This run uses the IHP SG13G2 PDK with a modified .lib file. The gates' delay, capacitance and power values were changed, so the results differ from those of the original IHP SG13G2. The other PDK files (.lef, .gds, wire RC) are unchanged.

### config.mk
export PLATFORM = ihp-sg13g2
export DESIGN_NAME = window_gen
export DESIGN_NICKNAME = d
export VERILOG_FILES = /design/src/rtl/window_gen.sv
export SDC_FILE = /design/constraint.sdc
export NUM_CORES = 1
export LEC_CHECK = 0
export BUFFER_PORTS_ARGS = -buffer_cell sg13g2_buf_4
export CAP_MARGIN = 20
export CORE_MARGIN = 25
export CORE_UTILIZATION = 50
export DETAILED_ROUTE_END_ITERATION = 8
export LIB_FILES = /design/modified/sg13g2_stdcell_typ_1p20V_25C.lib
export PLACE_DENSITY = 0.78
export SKIP_CTS_REPAIR_TIMING = 1
export SYNTH_ARGS = -nofsm -noshare
export SYNTH_HDL_FRONTEND = slang
export SYNTH_SLANG_ARGS = --single-unit
### constraint.sdc
create_clock -name clock -period 1.99 [get_ports clock]
set_input_delay 0.0995 -clock clock [delete_from_list [all_inputs] [get_ports clock]]
set_output_delay 0.0995 -clock clock [all_outputs]
set_load 0.005 [all_outputs]
### src/rtl/window_gen.sv
`default_nettype none
// ============================================================================
// Module   : window_gen
// Purpose  : Streaming line-buffer front end for conv. Takes a SIZE x SIZE
//            raster pixel stream and emits every SIZEKer x SIZEKer window
//            together with its top-left (i, j) index.
// Revision : 1.0 - initial release
// ============================================================================
module window_gen #(
  parameter int SIZE      = 7,
  parameter int SIZEKer   = 3,
  parameter int WIDTH_BIT = 8
) (
  input  logic                                          clock,
  input  logic                                          reset,
  input  logic                                          in_valid,
  output logic                                          in_ready,
  input  logic [WIDTH_BIT-1:0]                          in_pixel,
  output logic                                          win_valid,
  input  logic                                          win_ready,
  output logic [SIZEKer-1:0][SIZEKer-1:0][WIDTH_BIT-1:0] window,
  output logic [WIDTH_BIT-1:0]                          i,
  output logic [WIDTH_BIT-1:0]                          j,
  output logic                                          frame_done
);

  // Column index width for the line-buffer memories.
  localparam int CIW = (SIZE > 1) ? $clog2(SIZE) : 1;
  localparam logic [WIDTH_BIT-1:0] KM1  = WIDTH_BIT'(SIZEKer - 1);
  localparam logic [WIDTH_BIT-1:0] LAST = WIDTH_BIT'(SIZE - 1);

  // Position of the next expected pixel.
  logic [WIDTH_BIT-1:0] r_q, r_d;
  logic [WIDTH_BIT-1:0] c_q, c_d;

  // Presented window and its metadata.
  logic                                           valid_q, valid_d;
  logic                                           done_q, done_d;
  logic [WIDTH_BIT-1:0]                           i_q, i_d;
  logic [WIDTH_BIT-1:0]                           j_q, j_d;
  logic [SIZEKer-1:0][SIZEKer-1:0][WIDTH_BIT-1:0] win_q, win_d;

  // Line buffers: row 0 holds the oldest buffered image row.
  logic [WIDTH_BIT-1:0] lb_q [SIZEKer-1][SIZE];

  logic                                accept;
  logic                                emit;
  logic [CIW-1:0]                      col_idx;
  logic [SIZEKer-1:0][WIDTH_BIT-1:0]   col_vec;

  // Handshake decode and the incoming column (buffered rows oldest first, then the new pixel).
  always_comb begin
    in_ready = !(valid_q && !win_ready);
    accept   = in_valid && in_ready;
    emit     = accept && (r_q >= KM1) && (c_q >= KM1);
    col_idx  = c_q[CIW-1:0];
    col_vec  = '0;
    for (int a = 0; a < SIZEKer - 1; a++) begin
      col_vec[a] = lb_q[a][col_idx];
    end
    col_vec[SIZEKer-1] = in_pixel;
  end

  // Next-state for raster counters, window shift register and output metadata.
  always_comb begin
    r_d     = r_q;
    c_d     = c_q;
    win_d   = win_q;
    valid_d = valid_q;
    done_d  = done_q;
    i_d     = i_q;
    j_d     = j_q;

    if (accept) begin
      if (c_q == LAST) begin
        c_d = '0;
        r_d = (r_q == LAST) ? '0 : r_q + 1'b1;
      end else begin
        c_d = c_q + 1'b1;
      end
      // New column enters on the right; leftmost column falls off.
      for (int a = 0; a < SIZEKer; a++) begin
        for (int b = 0; b < SIZEKer - 1; b++) begin
          win_d[a][b] = win_q[a][b+1];
        end
        win_d[a][SIZEKer-1] = col_vec[a];
      end
    end

    if (emit) begin
      valid_d = 1'b1;
      i_d     = r_q - KM1;
      j_d     = c_q - KM1;
      done_d  = (r_q == LAST) && (c_q == LAST);
    end else if (win_ready) begin
      valid_d = 1'b0;
      done_d  = 1'b0;
    end
  end

  // Control and output registers; reset discards any held window.
  always_ff @(posedge clock or posedge reset) begin
    if (reset) begin
      r_q     <= '0;
      c_q     <= '0;
      win_q   <= '0;
      valid_q <= 1'b0;
      done_q  <= 1'b0;
      i_q     <= '0;
      j_q     <= '0;
    end else begin
      r_q     <= r_d;
      c_q     <= c_d;
      win_q   <= win_d;
      valid_q <= valid_d;
      done_q  <= done_d;
      i_q     <= i_d;
      j_q     <= j_d;
    end
  end

  // Line-buffer column shift on accept; contents deliberately survive reset.
  always_ff @(posedge clock) begin
    if (accept) begin
      for (int a = 0; a < SIZEKer - 2; a++) begin
        lb_q[a][col_idx] <= lb_q[a+1][col_idx];
      end
      lb_q[SIZEKer-2][col_idx] <= in_pixel;
    end
  end

  assign window     = win_q;
  assign win_valid  = valid_q;
  assign frame_done = done_q;
  assign i          = i_q;
  assign j          = j_q;

endmodule
`default_nettype wire

### ihp-sg13g2_excerpts/config.mk
# Some lines of ihp-sg13g2/config.mk
# The design's config.mk overrides what is set with ?=.
export DONT_USE_CELLS += \
sg13g2_lgcp_1 \
sg13g2_sighold \
sg13g2_slgcp_1 \
sg13g2_dfrbp_2
export CORE_MARGIN ?= 17.5
export PLACE_DENSITY ?= 0.65
export MIN_ROUTING_LAYER    ?= Metal2
export MAX_ROUTING_LAYER    ?= Metal5
### ihp-sg13g2_excerpts/tech.lef
# Some lines of ihp-sg13g2/lef/sg13g2_tech.lef
LAYER Metal2
  TYPE ROUTING ;
  DIRECTION VERTICAL ;
  PITCH 0.48 ;
  WIDTH 0.20 ;
END Metal2
LAYER Metal3
  TYPE ROUTING ;
  DIRECTION HORIZONTAL ;
  PITCH 0.42 ;
  WIDTH 0.20 ;
END Metal3
LAYER Metal4
  TYPE ROUTING ;
  DIRECTION VERTICAL ;
  PITCH 0.48 ;
  WIDTH 0.20 ;
END Metal4
LAYER Metal5
  TYPE ROUTING ;
  DIRECTION HORIZONTAL ;
  PITCH 0.42 ;
  WIDTH 0.20 ;
END Metal5
# Some lines of ihp-sg13g2/lef/sg13g2_stdcell.lef
SITE CoreSite
  CLASS CORE ;
  SIZE 0.48 BY 3.78 ;
END CoreSite
### ihp-sg13g2_excerpts/setRC.tcl
# Some lines of ihp-sg13g2/setRC.tcl
# Resistance in kohm and capacitance in pF, per um of wire. Final timing uses extracted values instead.
set_layer_rc -layer Metal2 -resistance 2.53519E-03 -capacitance 1.69121E-04
set_layer_rc -layer Metal3 -resistance 1.54329E-03 -capacitance 1.82832E-04
set_layer_rc -layer Metal4 -resistance 6.31424E-04 -capacitance 1.66454E-04
set_layer_rc -layer Metal5 -resistance 6.84051E-04 -capacitance 8.57431E-05
set_wire_rc -signal -resistance 2.07259E-03 -capacitance 1.73072E-04
set_wire_rc -clock -resistance 2.48603E-03 -capacitance 1.44812E-04
### ihp-sg13g2_excerpts/modified/cells.lib
/* modified .lib (not the original values) */
/* An excerpt, not the whole library; the values are the modified ones that the flow read. Cells:
   for some kinds of gate, the type with the most total area after synthesis of run 1. Some cells of
   the worst setup path after layout of run 1 are included. Some of that path's arcs have their
   delay table, with only the index points near the path's slews and loads. Where several tables fit
   an arc's edges, the slowest sets its delay; tables that set no delay on this path are left out.
   The other tables are samples, cut to their first index points. Other cells, attributes and tables
   are omitted. */
/* /design/modified/sg13g2_stdcell_typ_1p20V_25C.lib (modified) */
library (sg13g2_stdcell_typ_1p20V_25C) {
  delay_model : table_lookup;
  capacitive_load_unit (1,pf);
  leakage_power_unit : "1pW";
  time_unit : "1ns";
  voltage_unit : "1V";
  nom_voltage : 1.2;
  power_lut_template (POWER_7x7ds1) {
    variable_1 : input_transition_time;
    variable_2 : total_output_net_capacitance;
  }
  lu_table_template (TIMING_DELAY_7x7ds1) {
    variable_1 : input_net_transition;
    variable_2 : total_output_net_capacitance;
  }
  power_lut_template (passive_POWER_7x1ds1) {
    variable_1 : input_transition_time;
  }
  cell (sg13g2_a221oi_1) {
    area : 14.5152;
    cell_leakage_power : 77.3494;
    pin (Y) {
      direction : "output";
      function : "!((A1*A2)+(B1*B2)+C1)";
      timing () {
        related_pin : "B1";
        timing_sense : negative_unate;
        timing_type : combinational;
        when : "(A1 * !A2 * B2 * !C1)";
        cell_rise (TIMING_DELAY_7x7ds1) {
          index_1 ("0.0186, 0.0966");
          index_2 ("0.0234, 0.039, 0.0648, 0.108");
          values ( \
            "0.266609, 0.390408, 0.594851, 0.936855", \
            "0.293355, 0.417692, 0.62269, 0.96498" \
          );
        }
      }
    }
    pin (A1) {
      direction : "input";
      capacitance : 0.00207658;
    }
    pin (A2) {
      direction : "input";
      capacitance : 0.00210173;
    }
    pin (B1) {
      direction : "input";
      capacitance : 0.00204717;
    }
    pin (B2) {
      direction : "input";
      capacitance : 0.00211441;
    }
    pin (C1) {
      direction : "input";
      capacitance : 0.00199913;
    }
  }
  cell (sg13g2_and2_1) {
    area : 9.072;
    cell_leakage_power : 119.721;
    pin (X) {
      direction : "output";
      function : "(A*B)";
      timing () {
        related_pin : "A";
        timing_sense : positive_unate;
        timing_type : combinational;
        cell_rise (TIMING_DELAY_7x7ds1) {
          index_1 ("0.0186, 0.0966, 0.174");
          index_2 ("0.001, 0.0234");
          values ( \
            "0.0397785, 0.0810492", \
            "0.0590923, 0.100947", \
            "0.0717666, 0.114117" \
          );
        }
      }
    }
    pin (A) {
      direction : "input";
      capacitance : 0.00172894;
    }
    pin (B) {
      direction : "input";
      capacitance : 0.00172456;
    }
  }
  cell (sg13g2_buf_1) {
    area : 7.2576;
    pin (X) {
      direction : "output";
      function : "A";
      timing () {
        related_pin : "A";
        timing_sense : positive_unate;
        timing_type : combinational;
        cell_fall (TIMING_DELAY_7x7ds1) {
          index_1 ("0.0186, 0.0966");
          index_2 ("0.001, 0.0234, 0.039, 0.0648, 0.108");
          values ( \
            "0.0326729, 0.0668924, 0.0885199, 0.124104, 0.183611", \
            "0.0529984, 0.0881243, 0.109793, 0.145405, 0.204919" \
          );
        }
      }
    }
    pin (A) {
      direction : "input";
      capacitance : 0.00169754;
    }
  }
  cell (sg13g2_buf_2) {
    area : 9.072;
    cell_leakage_power : 157.944;
    pin (X) {
      direction : "output";
      function : "A";
    }
    pin (A) {
      direction : "input";
      capacitance : 0.00196444;
    }
  }
  cell (sg13g2_dfrbpq_1) {
    area : 48.9888;
    cell_leakage_power : 275.679;
    pin (Q) {
      direction : "output";
      function : "IQ";
      timing () {
        related_pin : "CLK";
        timing_sense : non_unate;
        timing_type : rising_edge;
        cell_fall (TIMING_DELAY_7x7ds1) {
          index_1 ("0.0186, 0.0966, 0.174");
          index_2 ("0.001, 0.0234, 0.039");
          values ( \
            "0.101828, 0.138018, 0.160862", \
            "0.12665, 0.162923, 0.185858", \
            "0.143337, 0.179591, 0.202501" \
          );
        }
      }
    }
    pin (CLK) {
      direction : "input";
      capacitance : 0.00202187;
      internal_power () {
        rise_power (passive_POWER_7x1ds1) {
          index_1 ("0.0186, 0.0966");
          values ( \
            "0.0115991, 0.0111935" \
          );
        }
      }
    }
    pin (D) {
      direction : "input";
      capacitance : 0.00103632;
    }
    pin (RESET_B) {
      direction : "input";
      capacitance : 0.00371326;
    }
    ff (IQ,IQN) {
      clear : "RESET_B'";
      clocked_on : "CLK";
      next_state : "D";
    }
  }
  cell (sg13g2_inv_1) {
    area : 5.4432;
    cell_leakage_power : 39.692;
    pin (Y) {
      direction : "output";
      function : "!(A)";
    }
    pin (A) {
      direction : "input";
      capacitance : 0.00246601;
    }
  }
  cell (sg13g2_inv_2) {
    area : 7.2576;
    pin (Y) {
      direction : "output";
      function : "!(A)";
      timing () {
        related_pin : "A";
        timing_sense : negative_unate;
        timing_type : combinational;
        cell_rise (TIMING_DELAY_7x7ds1) {
          index_1 ("0.0186, 0.0966");
          index_2 ("0.001, 0.0468");
          values ( \
            "0.0184183, 0.0868312", \
            "0.0346734, 0.130517" \
          );
        }
      }
    }
    pin (A) {
      direction : "input";
      capacitance : 0.0048804;
    }
  }
  cell (sg13g2_mux2_1) {
    area : 18.144;
    cell_leakage_power : 174.901;
    pin (X) {
      direction : "output";
      function : "(!S*A0)+(S*A1)";
      timing () {
        related_pin : "A0";
        timing_sense : positive_unate;
        timing_type : combinational;
        cell_rise (TIMING_DELAY_7x7ds1) {
          index_1 ("0.3294, 0.6408");
          index_2 ("0.001, 0.0234, 0.039");
          values ( \
            "0.111043, 0.157926, 0.186318", \
            "0.141957, 0.192824, 0.220871" \
          );
        }
      }
      internal_power () {
        related_pin : "S";
        rise_power (POWER_7x7ds1) {
          index_1 ("0.0186, 0.0966, 0.174");
          index_2 ("0.001, 0.0234");
          values ( \
            "0.0111644, 0.0116326", \
            "0.0110521, 0.0114965", \
            "0.0110137, 0.011371" \
          );
        }
      }
    }
    pin (A0) {
      direction : "input";
      capacitance : 0.0025303;
    }
    pin (A1) {
      direction : "input";
      capacitance : 0.002625;
    }
    pin (S) {
      direction : "input";
      capacitance : 0.00459578;
    }
  }
  cell (sg13g2_nand2_1) {
    area : 7.2576;
    cell_leakage_power : 63.3716;
    pin (Y) {
      direction : "output";
      function : "!(A*B)";
      timing () {
        related_pin : "A";
        timing_sense : negative_unate;
        timing_type : combinational;
        cell_rise (TIMING_DELAY_7x7ds1) {
          index_1 ("0.0186, 0.0966, 0.174");
          index_2 ("0.001, 0.0234, 0.039");
          values ( \
            "0.0218093, 0.0833859, 0.124892", \
            "0.0419574, 0.124332, 0.167319", \
            "0.0520121, 0.156776, 0.204897" \
          );
        }
      }
    }
    pin (A) {
      direction : "input";
      capacitance : 0.00225103;
    }
    pin (B) {
      direction : "input";
      capacitance : 0.00232293;
    }
  }
  cell (sg13g2_nor2b_1) {
    area : 9.072;
    cell_leakage_power : 119.837;
    pin (Y) {
      direction : "output";
      function : "!(A+!B_N)";
      timing () {
        related_pin : "A";
        timing_sense : negative_unate;
        timing_type : combinational;
        cell_rise (TIMING_DELAY_7x7ds1) {
          index_1 ("0.0186, 0.0966, 0.174");
          index_2 ("0.001, 0.0234, 0.039");
          values ( \
            "0.0215464, 0.102534, 0.157536", \
            "0.035535, 0.12405, 0.179122", \
            "0.0430759, 0.144449, 0.20039" \
          );
        }
      }
    }
    pin (A) {
      direction : "input";
      capacitance : 0.00245572;
    }
    pin (B_N) {
      direction : "input";
      capacitance : 0.00190338;
    }
  }
  cell (sg13g2_o21ai_1) {
    area : 9.072;
    cell_leakage_power : 73.4512;
    pin (Y) {
      direction : "output";
      function : "!((A1+A2)*B1)";
      timing () {
        related_pin : "A1";
        timing_sense : negative_unate;
        timing_type : combinational;
        cell_rise (TIMING_DELAY_7x7ds1) {
          index_1 ("0.0186, 0.0966, 0.174");
          index_2 ("0.001, 0.0234, 0.039");
          values ( \
            "0.0621626, 0.207973, 0.307815", \
            "0.0886739, 0.23811, 0.338215", \
            "0.105912, 0.263901, 0.364373" \
          );
        }
      }
      internal_power () {
        related_pin : "B1";
        rise_power (POWER_7x7ds1) {
          index_1 ("0.0186, 0.0966");
          index_2 ("0.001, 0.0234, 0.039");
          values ( \
            "0.001519, 0.00197964, 0.0019728", \
            "0.00138144, 0.00176794, 0.00180289" \
          );
        }
      }
    }
    pin (A1) {
      direction : "input";
      capacitance : 0.00273096;
    }
    pin (A2) {
      direction : "input";
      capacitance : 0.00270589;
    }
    pin (B1) {
      direction : "input";
      capacitance : 0.0025998;
    }
  }
  cell (sg13g2_or2_1) {
    area : 9.072;
    cell_leakage_power : 58.5964;
    pin (X) {
      direction : "output";
      function : "(A+B)";
      timing () {
        related_pin : "A";
        timing_sense : positive_unate;
        timing_type : combinational;
        cell_rise (TIMING_DELAY_7x7ds1) {
          index_1 ("0.0186, 0.0966");
          index_2 ("0.001, 0.0234");
          values ( \
            "0.0529847, 0.115001", \
            "0.0879186, 0.150426" \
          );
        }
      }
    }
    pin (A) {
      direction : "input";
      capacitance : 0.00170344;
    }
    pin (B) {
      direction : "input";
      capacitance : 0.00158501;
    }
  }
  cell (sg13g2_tiehi) {
    area : 7.2576;
    cell_leakage_power : 30.775;
    pin (L_HI) {
      direction : "output";
      function : "1";
    }
  }
  cell (sg13g2_xnor2_1) {
    area : 14.5152;
    cell_leakage_power : 114.913;
    pin (Y) {
      direction : "output";
      function : "!(A^B)";
      timing () {
        related_pin : "A";
        timing_sense : non_unate;
        timing_type : combinational;
        cell_rise (TIMING_DELAY_7x7ds1) {
          index_1 ("0.0186, 0.0966");
          index_2 ("0.001, 0.0234, 0.039");
          values ( \
            "0.0473246, 0.162181, 0.240422", \
            "0.0712859, 0.190167, 0.268725" \
          );
        }
      }
    }
    pin (A) {
      direction : "input";
      capacitance : 0.00371038;
    }
    pin (B) {
      direction : "input";
      capacitance : 0.00335828;
    }
  }
}
The following results are with the modified .lib, not the original.
== Word-level counts from Yosys, hierarchy flattened ==
Memories as Yosys holds them, arrays and structs flattened.
Index checks and enable logic that the tools add are counted.

* Register bits: 106
* Bits in latches: 0
* Memory bits (writable): 112
* Bits in read-only memories: 0
* Input bits: 12
* Logic and storage cells: 52
* Memories: 1

{| class="wikitable"
|+ Memory list
! memory !! depth !! width !! rd ports !! clocked after Yosys merged registers in !! wr ports !! RTL line !! text
|-
| lb_q || 2 || 56 || 2 || 0 || 2 || 44 || <nowiki>logic [WIDTH_BIT-1:0] lb_q [SIZEKer-1][SIZE];</nowiki>
|}

* Add/sub/neg operators: 4
* Multiply operators: 0
* Div/mod/pow operators: 0
* Order comparisons: 4
* Equality and inequality tests: 2
* Shifts and indexed selects: 0
* Muxes and demuxes: 15
* Bitwise gates (word level): 1
* Reductions and logical operators: 10

{| class="wikitable"
|+ Operator list
! operator !! number
|-
| two-way mux 56 bit || 1
|-
| two-way mux 8 bit || 7
|-
| binary-select mux 8 bit (select 3 bit) || 2
|-
| demux 8 bit (select 3 bit) || 1
|-
| adder 8 x 1 -> 8 bit, second input constant || 2
|-
| == test 8 x 3 -> 1 bit, second input constant || 2
|-
| >= comparator 8 x 2 -> 1 bit, second input constant || 2
|-
| subtractor 8 x 2 -> 8 bit, second input constant || 2
|-
| logical AND 1 bit || 6
|-
| >= comparator 4 bit, second input constant || 1
|-
| less-than comparator 4 x 1 -> 1 bit, second input constant || 1
|-
| two-way mux 1 bit || 4
|-
| NOT 3 -> 4 bit || 1
|-
| zero test 1 bit || 2
|-
| AND reduction 2 bit || 1
|-
| nonzero test 2 bit || 1
|}

== Logic depth before layout (Yosys ltp) ==
Gate-level depths: netlist of run 1.

* Word-level depth: 7
* Mapped depth: 9
* Gate-level depth less buffers: 5

== Worst setup path after synthesis of run 1 ==
OpenSTA, ideal clock, no wires.

* Kind: register -> register
* Start point: register c_q[2]
* End point: register win_q (netlist bit window[41])
* Setup time: 0.081 ns
* Data arrival time: 0.596 ns
* Required time: 1.909 ns
* Path slack: 1.312 ns
* Stages on the path, launching flop included: 8
* Clock period less this slack: 0.678 ns
* Cell sequence: dfrbpq_1 > buf_4 > buf_2 > mux2_1 > a221oi_1 > buf_1 > and2_1 > a22oi_1

* Longest elaborated chain between the ends: 4

{| class="wikitable"
|+ RTL lines
! item !! RTL line !! text
|-
| start: declaration || 34 || <nowiki>logic [WIDTH_BIT-1:0] c_q, c_d;</nowiki>
|-
| start signal: assignment || 105 || <nowiki>c_q <= '0;</nowiki>
|-
| start signal: assignment || 113 || <nowiki>c_q <= c_d;</nowiki>
|-
| NOT 3 -> 4 bit (implied by the code) || 59 || <nowiki>col_vec[a] = lb_q[a][col_idx];</nowiki>
|-
| binary-select mux 8 bit (select 3 bit) || 59 ||
|-
| two-way mux 8 bit (implied by the code) (2 in a row) || 59 ||
|-
| end signal: assignment || 114 || <nowiki>win_q <= win_d;</nowiki>
|-
| end: declaration || 41 || <nowiki>logic [SIZEKer-1:0][SIZEKer-1:0][WIDTH_BIT-1:0] win_q, win_d;</nowiki>
|}

No other way between the ends. The select of a mux whose other input is x is not followed.
A chain may end at the register's enable or synchronous reset.

== The excerpt's cells in the synthesized netlist of run 1 ==
{| class="wikitable"
|+ Instances and area
! library cell !! number !! area of all instances (um2)
|-
| dfrbpq_1 || 218 || 10,679.6
|-
| mux2_1 || 159 || 2,884.9
|-
| o21ai_1 || 77 || 698.5
|-
| nand2_1 || 69 || 500.8
|-
| buf_2 || 29 || 263.1
|-
| buf_1 || 36 || 261.3
|-
| a221oi_1 || 17 || 246.8
|-
| nor2b_1 || 20 || 181.4
|-
| xnor2_1 || 10 || 145.2
|-
| and2_1 || 10 || 90.7
|-
| inv_1 || 14 || 76.2
|-
| or2_1 || 3 || 27.2
|-
| inv_2 || 1 || 7.3
|-
| tiehi || 1 || 7.3
|-
| types not in the excerpt (23) || 134 || 1,619.4
|-
| total || 798 || 17,689.6
|}

== Slew, load and delay along the final worst setup path of run 1 ==
Loads are pin plus wire capacitance. Wire resistance can move a delay away from a plain table lookup.

* Kind: register -> register
* Clock arrival at the launching flip-flop: 0.1590 ns

{| class="wikitable"
|+ Arc by arc
! library cell !! timing arc !! edge in and out !! input wire delay (ns) !! input slew (ns) !! fanout !! output load (pF) !! arc delay (ns) !! arrival at the output (ns)
|-
| dfrbpq_1 || CLK->Q || rise->fall || 0.0000 || 0.0147 || 7 || 0.0330 || 0.1504 || 0.3094
|-
| buf_1 || A->X || fall->fall || 0.0002 || 0.0704 || 6 || 0.0278 || 0.0867 || 0.3963
|-
| buf_1 || A->X || fall->fall || 0.0007 || 0.0573 || 8 || 0.0427 || 0.1035 || 0.5006
|-
| inv_2 || A->Y || fall->rise || 0.0005 || 0.0851 || 2 || 0.0053 || 0.0409 || 0.5420
|-
| buf_1 || A->X || rise->rise || 0.0000 || 0.0313 || 8 || 0.0459 || 0.1134 || 0.6554
|-
| a22oi_1 || B2->Y || rise->fall || 0.0002 || 0.1190 || 1 || 0.0028 || 0.0658 || 0.7215
|-
| a221oi_1 || B1->Y || fall->rise || 0.0000 || 0.0559 || 8 || 0.0427 || 0.4321 || 1.1536
|-
| mux2_1 || A0->X || rise->rise || 0.0011 || 0.5207 || 1 || 0.0026 || 0.1335 || 1.2882
|}

* Data arrival time: 1.2882 ns
* Required time: 2.0692 ns
* Path slack: 0.7810 ns

The following results are with the modified .lib, not the original.
==> reports/metrics.yaml, run 1 <==
switching_share_pct: 18.5
ys_seq_elements: 218
synth_compound_area_share_pct: 7.50
rsz0062_at_grt: "no"
root_buffer: "buf_8"
post-place-ws_ns: 0.802
n_fill_cell: 1658
routed_via_density: 6.06
ys_types: 37
synth-xor-area-share_pct: 1.39
hold_viol: 0
antenna_found_initial: 0
htreeDepth: 2
critPathKind: "register to register"
n_antenna_cell: 0
firstDrtPassIters: 4
drc: 0
synthTopCellsByArea: "dfrbpq_1 (60%), mux2_1 (16%), o21ai_1 (3.9%)"
status: "completed"
worstPathArrival_ns: 1.29
die_area_um2: 56700
synth_top_area_share_pct: 60.4
synthMuxAreaShare_pct: 16.5
clk_latency_ns: 0.16
synth_warnings: 1
drtIter0Drc: 293
dp_hpwl_um: 23900
worst_hold_path_type: "input pin to register"
numCtsBuffers: 33
fanout_violations: 0
timing.final.crit_share_pct: 60.8
setup_viol: 0
fin_skew_ns: 0.00500
die_h_um: 238
ant_nets: 0
p_clk_share_pct: 21.9
cap_viol_max_count: 0
peakVddDrop_v: 0.0163
num_rows: 49
power_frac_seq_pct: 52.6
fin_ws_ns: 0.781
wire_per_inst_um: 30.3
first_global_vias: 6715
grt_usage_pct: 7.23
numPortBuffers: 102
synth-simple-area-share_pct: 8.27
die_w_um: 238
clk_pin_slew_worst_paths_ns: 0.01
critPathLaunchType: "register"
taps: 0
synth_comb_area_leader: "multiplexers"
slew_viol_final: 0
wl_um: 31300
via_count: 6269
comb_power_share_pct: 25.5
layout.nets: 1047
clock_sinks: 218
cts_tree: "done"
maxClockFrequency_ghz: 0.827
drive_gt1_share_pct: 14.2
ys.flop_type: "dfrbpq_1"
worst_pin_slew_ns: 0.521
gp_congestion: 0.531
syn-cell-area_um2: 17700
timing.rr.start: "c_q[0]"
hold_start: "in_pixel[4]"
p_int_w: 0.0150
synth_area_per_cell_um2: 22.2
start_util_pct: 51.0
p_per_area_nw_per_um2: 878
period_minus_slack_ns: 1.21
yosysSeqAreaShare_pct: 60.4
critPathCaptureType: "register"
grt_overflow: 0
cts_buffer_depth: 3
synth_area_leader_cell: "dfrbpq_1"
cp.required_ns: 2.07
crit_fanout: 8
fp.coreArea_um2: 34700
setup_tns_ns: 0
power.switching_w: 0.00342
grt_first_pass_wirelength_um: 48500
syn2layout_area_growth_pct: 18.8
timing.critical_path.from: "c_q[0]"
syn_inst: 798
io_pins: 103
p_leak_nw: 582
grt_max_degree: 9
slew_headroom_pct: 79.2
-- final cells by class --
type | count | area [um2] | share of cell area, %
flip-flops and latches | 218 | 10700 | 50.8
multi-input cells | 474 | 5960 | 28.4
repair buffers | 181 | 2050 | 9.77
clock buffers | 34 | 1430 | 6.82
tie cells | 112 | 813 | 3.87
inverters | 15 | 83.5 | 0.397
-- cell usage in the layout (no fill, tap or decap), drive strengths merged --
| cell type | Yosys | layout |
|---|---|---|
| or2 | 3 | 3 |
| mux4 | 1 | 1 |
| xnor2 | 10 | 10 |
| and3 | 6 | 6 |
| inv | 15 | 15 |
| a22oi | 22 | 22 |
| and2 | 10 | 10 |
| tiehi | 1 | 112 |
| or3 | 1 | 1 |
| nor2 | 16 | 16 |
| nor3 | 7 | 7 |
| nand2b | 15 | 15 |
| o21ai | 77 | 77 |
| nand4 | 3 | 3 |
| nand3 | 6 | 6 |
| xor2 | 7 | 7 |
| nor2b | 21 | 21 |
| and4 | 1 | 1 |
| nand2 | 71 | 71 |
| a21oi | 13 | 13 |
| mux2 | 159 | 159 |
| buf | 90 | 215 |
| dfrbpq | 218 | 218 |
| a21o | 2 | 2 |
| a221oi | 17 | 17 |
| nand3b | 2 | 2 |
| nor4 | 4 | 4 |
-- kinds of logic (layout without fill, tap and decap cells) --
| kind of cell | count (synthesis) | count (layout) |
|---|---|---|
| DFF | 218 | 218 |
| and+or+nand+nor | 166 | 166 |
| muxes | 160 | 160 |
| AOI/OAI and AO/OA | 131 | 131 |
| buffers and inverters | 105 | 230 |
| xor gates and xnor gates | 17 | 17 |
| other | 1 | 112 |
-- cells in the mapped netlist (all sizes together) (2+ instances only) --
library cell	n
xor2	7
xnor2	10
a221oi	17
buf	90
nand2b	15
and2	10
nor4	4
inv	15
nor2b	21
nand4	3
nor3	7
nand3b	2
dfrbpq	218
nand3	6
mux2	159
a22oi	22
a21o	2
a21oi	13
nand2	71
nor2	16
and3	6
o21ai	77
or2	3
-- per-layer routing --
layer / global-route usage, % / vias to the layer above / wire length (um) / share of wire (%)
Metal1: - / 3289 / - / -
Metal5: 0 / - / 0 / 0
Metal2: 17.6 / 2935 / 16900 / 54
Metal3: 11.9 / 45 / 14200 / 45
Metal4: 0 / 0 / 295 / 0.94
-- worst max-delay path, stage by stage (launching register included) --
cell	delay (ns)
dfrbpq_1	0.15
buf_1	0.09
buf_1	0.10
inv_2	0.04
buf_1	0.11
a22oi_1	0.07
a221oi_1	0.43
mux2_1	0.13
-- through the flow --
stage	utilization, %	area (um2)	std cells	power [W]	hold WS (ns)
final	60.6	21000	1034	0.0184	0.0788
after global routing	60.6	21000	1034	0.0192	0.0626
after CTS	60.6	21000	1034	0.0186	0.0683
after detailed placement	56.5	19600	1000	0.0145	0.182
after global placement	56.5	19600	1000	0.0143	0.181
after floorplan	-	18500	909	0.0126	0.174
-- path summary, 6_finish.rpt --
check | end | slack, ns | cells past startpoint
worst max-delay path | lb_q[0][18] | 0.78 | 7
worst min-delay path | lb_q[0][60] | 0.08 | 2
worst max register to register | lb_q[0][18] | 0.78 | 7
worst min register to register | lb_q[0][31] | 0.19 | 2
max in group asynchronous | window[67] | 1.32 | 6
min in group asynchronous | window[19] | 0.18 | 2
-- state kept, by name (all words and copies together) (netlist names) --
name        flops
frame_done      1
win_valid       1
i               8
lb_q          112
c_q             8
window         72
j               8
r_q             8
-- power groups by stage --
stage / combinational, W / clock (W) / sequential (W)
6_report: 0.00471 / 0.00404 / 0.00970
5_1_grt: 0.00512 / 0.00422 / 0.00987
4_1_cts: 0.00475 / 0.00407 / 0.00973
3_5_place_dp: 0.00471 / 0 / 0.00974
3_3_place_gp: 0.00460 / 0 / 0.00970
2_1_floorplan: 0.00313 / 0 / 0.00947
Note: power is estimated with default switching activity, not from simulation.
==> inputs of run 2 (changes only) <==
- ABC_AREA: not set -> 1
- PLACE_DENSITY: 0.78 -> 0.8
- clock period: 1.99 -> 1 ns (I/O delays scaled with it)
The following results are with the modified .lib, not the original.
==> run 2 against run 1 <==
Core utilization grew 1.0 points. Highest routed layer unchanged. Synthesized cell count rose by 47%. Hold slack worse by 0.059 ns. Largest cell class unchanged. Critical endpoint is now window[40].
==> reports/metrics.yaml, run 2 <==
num_rows: 50
comb_power_share_pct: 23.9
worst_pin_slew_ns: 0.333
numCtsBuffers: 33
clk_latency_ns: 0.16
cts_tree: "done"
slew_viol_final: 0
yosysSeqAreaShare_pct: 57.2
setup_viol: 0
start_util_pct: 51.3
p_clk_share_pct: 23.3
grt_overflow: 0
routed.top_layer: "Metal4"
die_w_um: 243
grt_first_pass_wirelength_um: 56900
synth_warnings: 1
cts_buffer_depth: 3
r2r_end: "window[40]"
layout.nets: 1476
grt_max_degree: 9
critPathCaptureType: "register"
p_int_w: 0.0274
status: "completed"
root_buffer: "buf_8"
numPortBuffers: 102
worst_hold_path_type: "input pin to register"
setup_tns_ns: 0
n_antenna_cell: 0
timing.final.crit_share_pct: 91.4
hold_start: "in_pixel[2]"
critPathKind: "register to register"
routed_via_density: 5.64
ant_nets: 0
io_pins: 103
worstPathArrival_ns: 0.99
maxClockFrequency_ghz: 1.09
crit_path_frequent_cell: "buf_1"
slew_headroom_pct: 86.7
die_area_um2: 59100
synth_area_per_cell_um2: 15.9
final_common_cell: "nor2_1"
wl_um: 36300
critPathLaunchType: "register"
metal3_length_um: 15900
via_count: 8247
drtIter0Drc: 459
cp.required_ns: 1.08
ys.flop_type: "dfrbpq_1"
synthTopCellsByArea: "dfrbpq_1 (57%), nor2_1 (11%), a21oi_1 (6.3%)"
drc: 0
first_global_vias: 8406
cap_viol_max_count: 0
antenna_found_initial: 0
n_fill_cell: 1823
wl_metal2_um: 19600
crit_fanout: 8
holdPathStages: 3
htreeDepth: 2
p_per_area_nw_per_um2: 1530
power.switching_w: 0.00686
taps: 0
r2r_slack_ns: 0.09
timing.rr.start: "c_q[0]"
die_h_um: 243
ys_types: 28
gp_congestion: 0.540
rsz0062_at_grt: "no"
ys_seq_elements: 218
power_frac_seq_pct: 52.7
clk_pin_slew_worst_paths_ns: 0.01
critPathSlowestCell: "dfrbpq_1"
fp.coreArea_um2: 36400
synth_top_area_share_pct: 57.2
place_area_um2: 21000
grt_usage_pct: 8.05
holdPathEnd: "lb_q[0][98]"
fin_skew_ns: 0.00509
dp_hpwl_um: 28200
p_leak_nw: 595
clock_sinks: 218
largest_register_ffs: 112
regMostFlops: "lb_q"
wire_per_inst_um: 24.8
final_cell_mix: "nor2_1 (295), dfrbpq_1 (218), a21oi_1 (130)"
synth_commonest_cells: "nor2_1 (295), dfrbpq_1 (218), a21oi_1 (130), inv_1 (109), nor3_1 (87)"
stdcell_area_um2: 22400
hold_viol: 0
switching_share_pct: 20.0
crit_chain: "buf_1, buf_2, buf_1, buf_1, a21oi_1, and2_1, nor2_2, nor3_1, nor2_1"
r2r_cells: 9
yosysMostFrequentCell: "nor2_1"
critPathMaxStageDelay_ns: 0.14
firstDrtPassIters: 5
whs_ns: 0.0194
drive_gt1_share_pct: 12.6
period_minus_slack_ns: 0.914
wl_metal4_um: 753
fanout_violations: 0
synth_area_leader_cell: "dfrbpq_1"
syn_inst: 1174
syn-cell-area_um2: 18700
peakVddDrop_v: 0.0202
syn2layout_area_growth_pct: 20.2
==> run 2: worst max-delay path by stage <==
stage	from	end	slack, ns
6_report	c_q[0]	window[40]	0.09
5_1_grt	c_q[0]	lb_q[0][24]	0.004
4_1_cts	c_q[0]	window[40]	0.07
3_5_place_dp	c_q[0]	lb_q[0][18]	0.1
3_3_place_gp	c_q[0]	window[42]	0.11
2_1_floorplan	reset	c_q[0]	0.16
==> run 2: per-stage QoR <==
stage | std cells | worst slack [ns] | util [%] | power (W)
2_1_floorplan | 1285 | 0.161 | - | 0.0228
3_3_place_gp | 1429 | 0.111 | 57.7 | 0.0259
4_1_cts | 1463 | 0.0749 | 61.7 | 0.0344
3_5_place_dp | 1429 | 0.0987 | 57.7 | 0.0263
5_1_grt | 1463 | 0.00443 | 61.7 | 0.0358
6_report | 1463 | 0.0862 | 61.7 | 0.0343
==> run 2: cells by family after synthesis <==
group | after synthesis | synth area share (%)
mux | 8 | 0.778
simple gates | 550 | 23.7
other cells | 1 | 0.0389
buf+inv | 204 | 8.46
xor+xnor | 10 | 0.778
flops | 218 | 57.2
compound gates | 183 | 9.00
==> run 2: layout make-up <==
cell class | count | area (um2) | share of cell area, %
timing repair buffer | 227 | 2400 | 10.7
sequential | 218 | 10700 | 47.6
inverter | 121 | 711 | 3.17
tie | 112 | 813 | 3.62
multi-input combinational | 751 | 6390 | 28.5
clock buffer | 34 | 1430 | 6.39
==> run 2: critical path: cells and delay by family (launching register included) <==
kind | cells | cell delay [ns]
and+or+nand+nor | 4 | 0.24
AOI/OAI and AO/OA | 1 | 0.06
buffers and inverters | 4 | 0.38
DFF | 1 | 0.14
==> run 2: power groups by stage <==
stage / Sequential [W] / Clock [W] / Combinational (W)
2_1_floorplan: 0.0177 / 0 / 0.00508
3_3_place_gp: 0.0180 / 0 / 0.00791
6_report: 0.0181 / 0.00800 / 0.00821
4_1_cts: 0.0181 / 0.00806 / 0.00822
3_5_place_dp: 0.0181 / 0 / 0.00814
5_1_grt: 0.0183 / 0.00837 / 0.00907
==> run 2: routing by layer <==
metal	vias up	track usage, %
Metal5	-	0
Metal4	0	0.0740
Metal3	137	12.8
Metal2	3725	20.1
Metal1	4385	-
==> inputs of run 3 (changes only) <==
- SETUP_SLACK_MARGIN: not set -> 0.2
The following results are with the modified .lib, not the original.
==> run 3 against run 2 <==
Sequential power is essentially flat. First-iteration DRC count increased by 8.9%. Sequential share of layout area shrank 1.3 points. Routed wire length increased by 2.6%. Worst setup slack improved by 0.12 ns. Total power up 2.2%. Critical path type unchanged. Largest cell class unchanged.
==> reports/metrics.yaml, run 3 (synthesis results as in run 2) <==
peakVddDrop_v: 0.0149
dp_hpwl_um: 27800
routed_via_density: 5.65
clk_pin_slew_worst_paths_ns: 0.01
syn2layout_area_growth_pct: 23.6
critPathSlowestCell: "o21ai_1"
p_clk_share_pct: 22.9
clock_sinks: 218
grt_overflow: 0
rsz0062_at_grt: "yes"
routed.top_layer: "Metal5"
grt_usage_pct: 8.11
clk_latency_ns: 0.16
p_per_area_nw_per_um2: 1520
htreeDepth: 2
regMostFlops: "lb_q"
grt_first_pass_wirelength_um: 57200
final_cell_mix: "nor2_1 (291), dfrbpq_1 (216), a21oi_1 (124)"
cp.required_ns: 1.08
timing.final.crit_share_pct: 79.3
numPortBuffers: 102
firstDrtPassIters: 5
first_global_vias: 8498
critPathKind: "register to register"
die_area_um2: 59100
cts_buffer_depth: 3
numCtsBuffers: 33
cpLargestDelayFamily: "simple AND/OR/NAND/NOR gates"
root_buffer: "buf_8"
status: "completed"
antenna_found_initial: 0
cp_num_buf_inv: 2
critPathCaptureType: "register"
hold_viol: 0
layoutNonFillerInstCount: 1499
start_util_pct: 51.3
fp.coreArea_um2: 36400
drtIter0Drc: 500
gp_congestion: 0.535
final_common_cell: "nor2_1"
grt_max_degree: 9
power_frac_seq_pct: 51.6
fin_skew_ns: 0.00248
setup_viol: 0
worstPathArrival_ns: 0.87
drc: 0
drive_gt1_share_pct: 17.5
n_antenna_cell: 0
wl_um: 37200
taps: 0
maxClockFrequency_ghz: 1.26
setup_tns_ns: 0
critPathMaxStageDelay_ns: 0.15
num_rows: 50
ant_nets: 0
post-place-cells: 1423
regArea_um2: 10700
wl_metal4_um: 1110
switching_share_pct: 20.2
worst_pin_slew_ns: 0.324
die_w_um: 243
fanout_violations: 0
cts_tree: "done"
cap_viol_max_count: 0
metal3_length_um: 15700
wire_per_inst_um: 24.8
die_h_um: 243
via_count: 8466
worst_hold_path_type: "input pin to register"
largest_register_ffs: 112
critPathLaunchType: "register"
crit_fanout: 8
comb_power_share_pct: 25.5
crit_chain: "buf_4, nand2_2, nor2_2, buf_1, nand2_1, o21ai_1, nor3_1, nor2_1"
p_int_w: 0.0280
layout.nets: 1512
wl_metal2_um: 20400
p_leak_nw: 584
slew_viol_final: 0
slew_headroom_pct: 87.1
multiInputGateArea_um2: 6540
period_minus_slack_ns: 0.793
io_pins: 103
n_fill_cell: 1791
power.switching_w: 0.00708
==> run 3: power groups by stage <==
stage,Combinational (W),Sequential (W),Clock [W]
global route,0.00981,0.0183,0.00838
floorplan,0.00508,0.0177,0
global placement,0.00789,0.0180,0
CTS,0.00821,0.0181,0.00808
detailed placement,0.00811,0.0181,0
finish,0.00894,0.0181,0.00802
==> run 3: cell type report <==
type                       count  share of cell area [%]
timing repair buffer         263                    12.4
sequential                   218                    46.3
multi-input combinational    751                    28.4
tie                          112                    3.53
inverter                     121                    3.16
clock buffer                  34                    6.22
==> run 3: tightest hold or removal path: stages <==
cell	delay, ns
buf_4	0.04
nor2_1	0.03
a21oi_1	0.02
==> run 3: per-layer routing <==
layer,global-route usage (%),vias up
Metal1,-,4443
Metal2,20.6,3823
Metal3,12.7,198
Metal4,0,2
Metal5,0,-
==> run 3: stage by stage <==
stage	hold WS [ns]	setup slack [ns]	cell area, um2	util, %	power, W
6_report	0.0154	0.207	23100	63.4	0.0351
5_1_grt	0.00558	0.159	23100	63.4	0.0365
4_1_cts	0.00169	0.0548	22400	61.5	0.0344
3_5_place_dp	0.176	0.0876	21000	57.6	0.0262
3_3_place_gp	0.172	0.101	21000	57.6	0.0259
2_1_floorplan	0.130	0.405	19500	-	0.0228
==> run 3: final timing paths <==
| kind | start | slack (ns) | endpoint | cells past startpoint |
|---|---|---|---|---|
| max in group asynchronous | reset | 0.63 | i[4] | 5 |
| min in group asynchronous | reset | 0.13 | window[43] | 3 |
| max reg2reg | c_q[1] | 0.21 | lb_q[0][53] | 8 |
| min | in_pixel[4] | 0.02 | lb_q[0][68] | 3 |
| min reg2reg | i[6] | 0.18 | i[6] | 2 |
| max | c_q[1] | 0.21 | lb_q[0][53] | 8 |
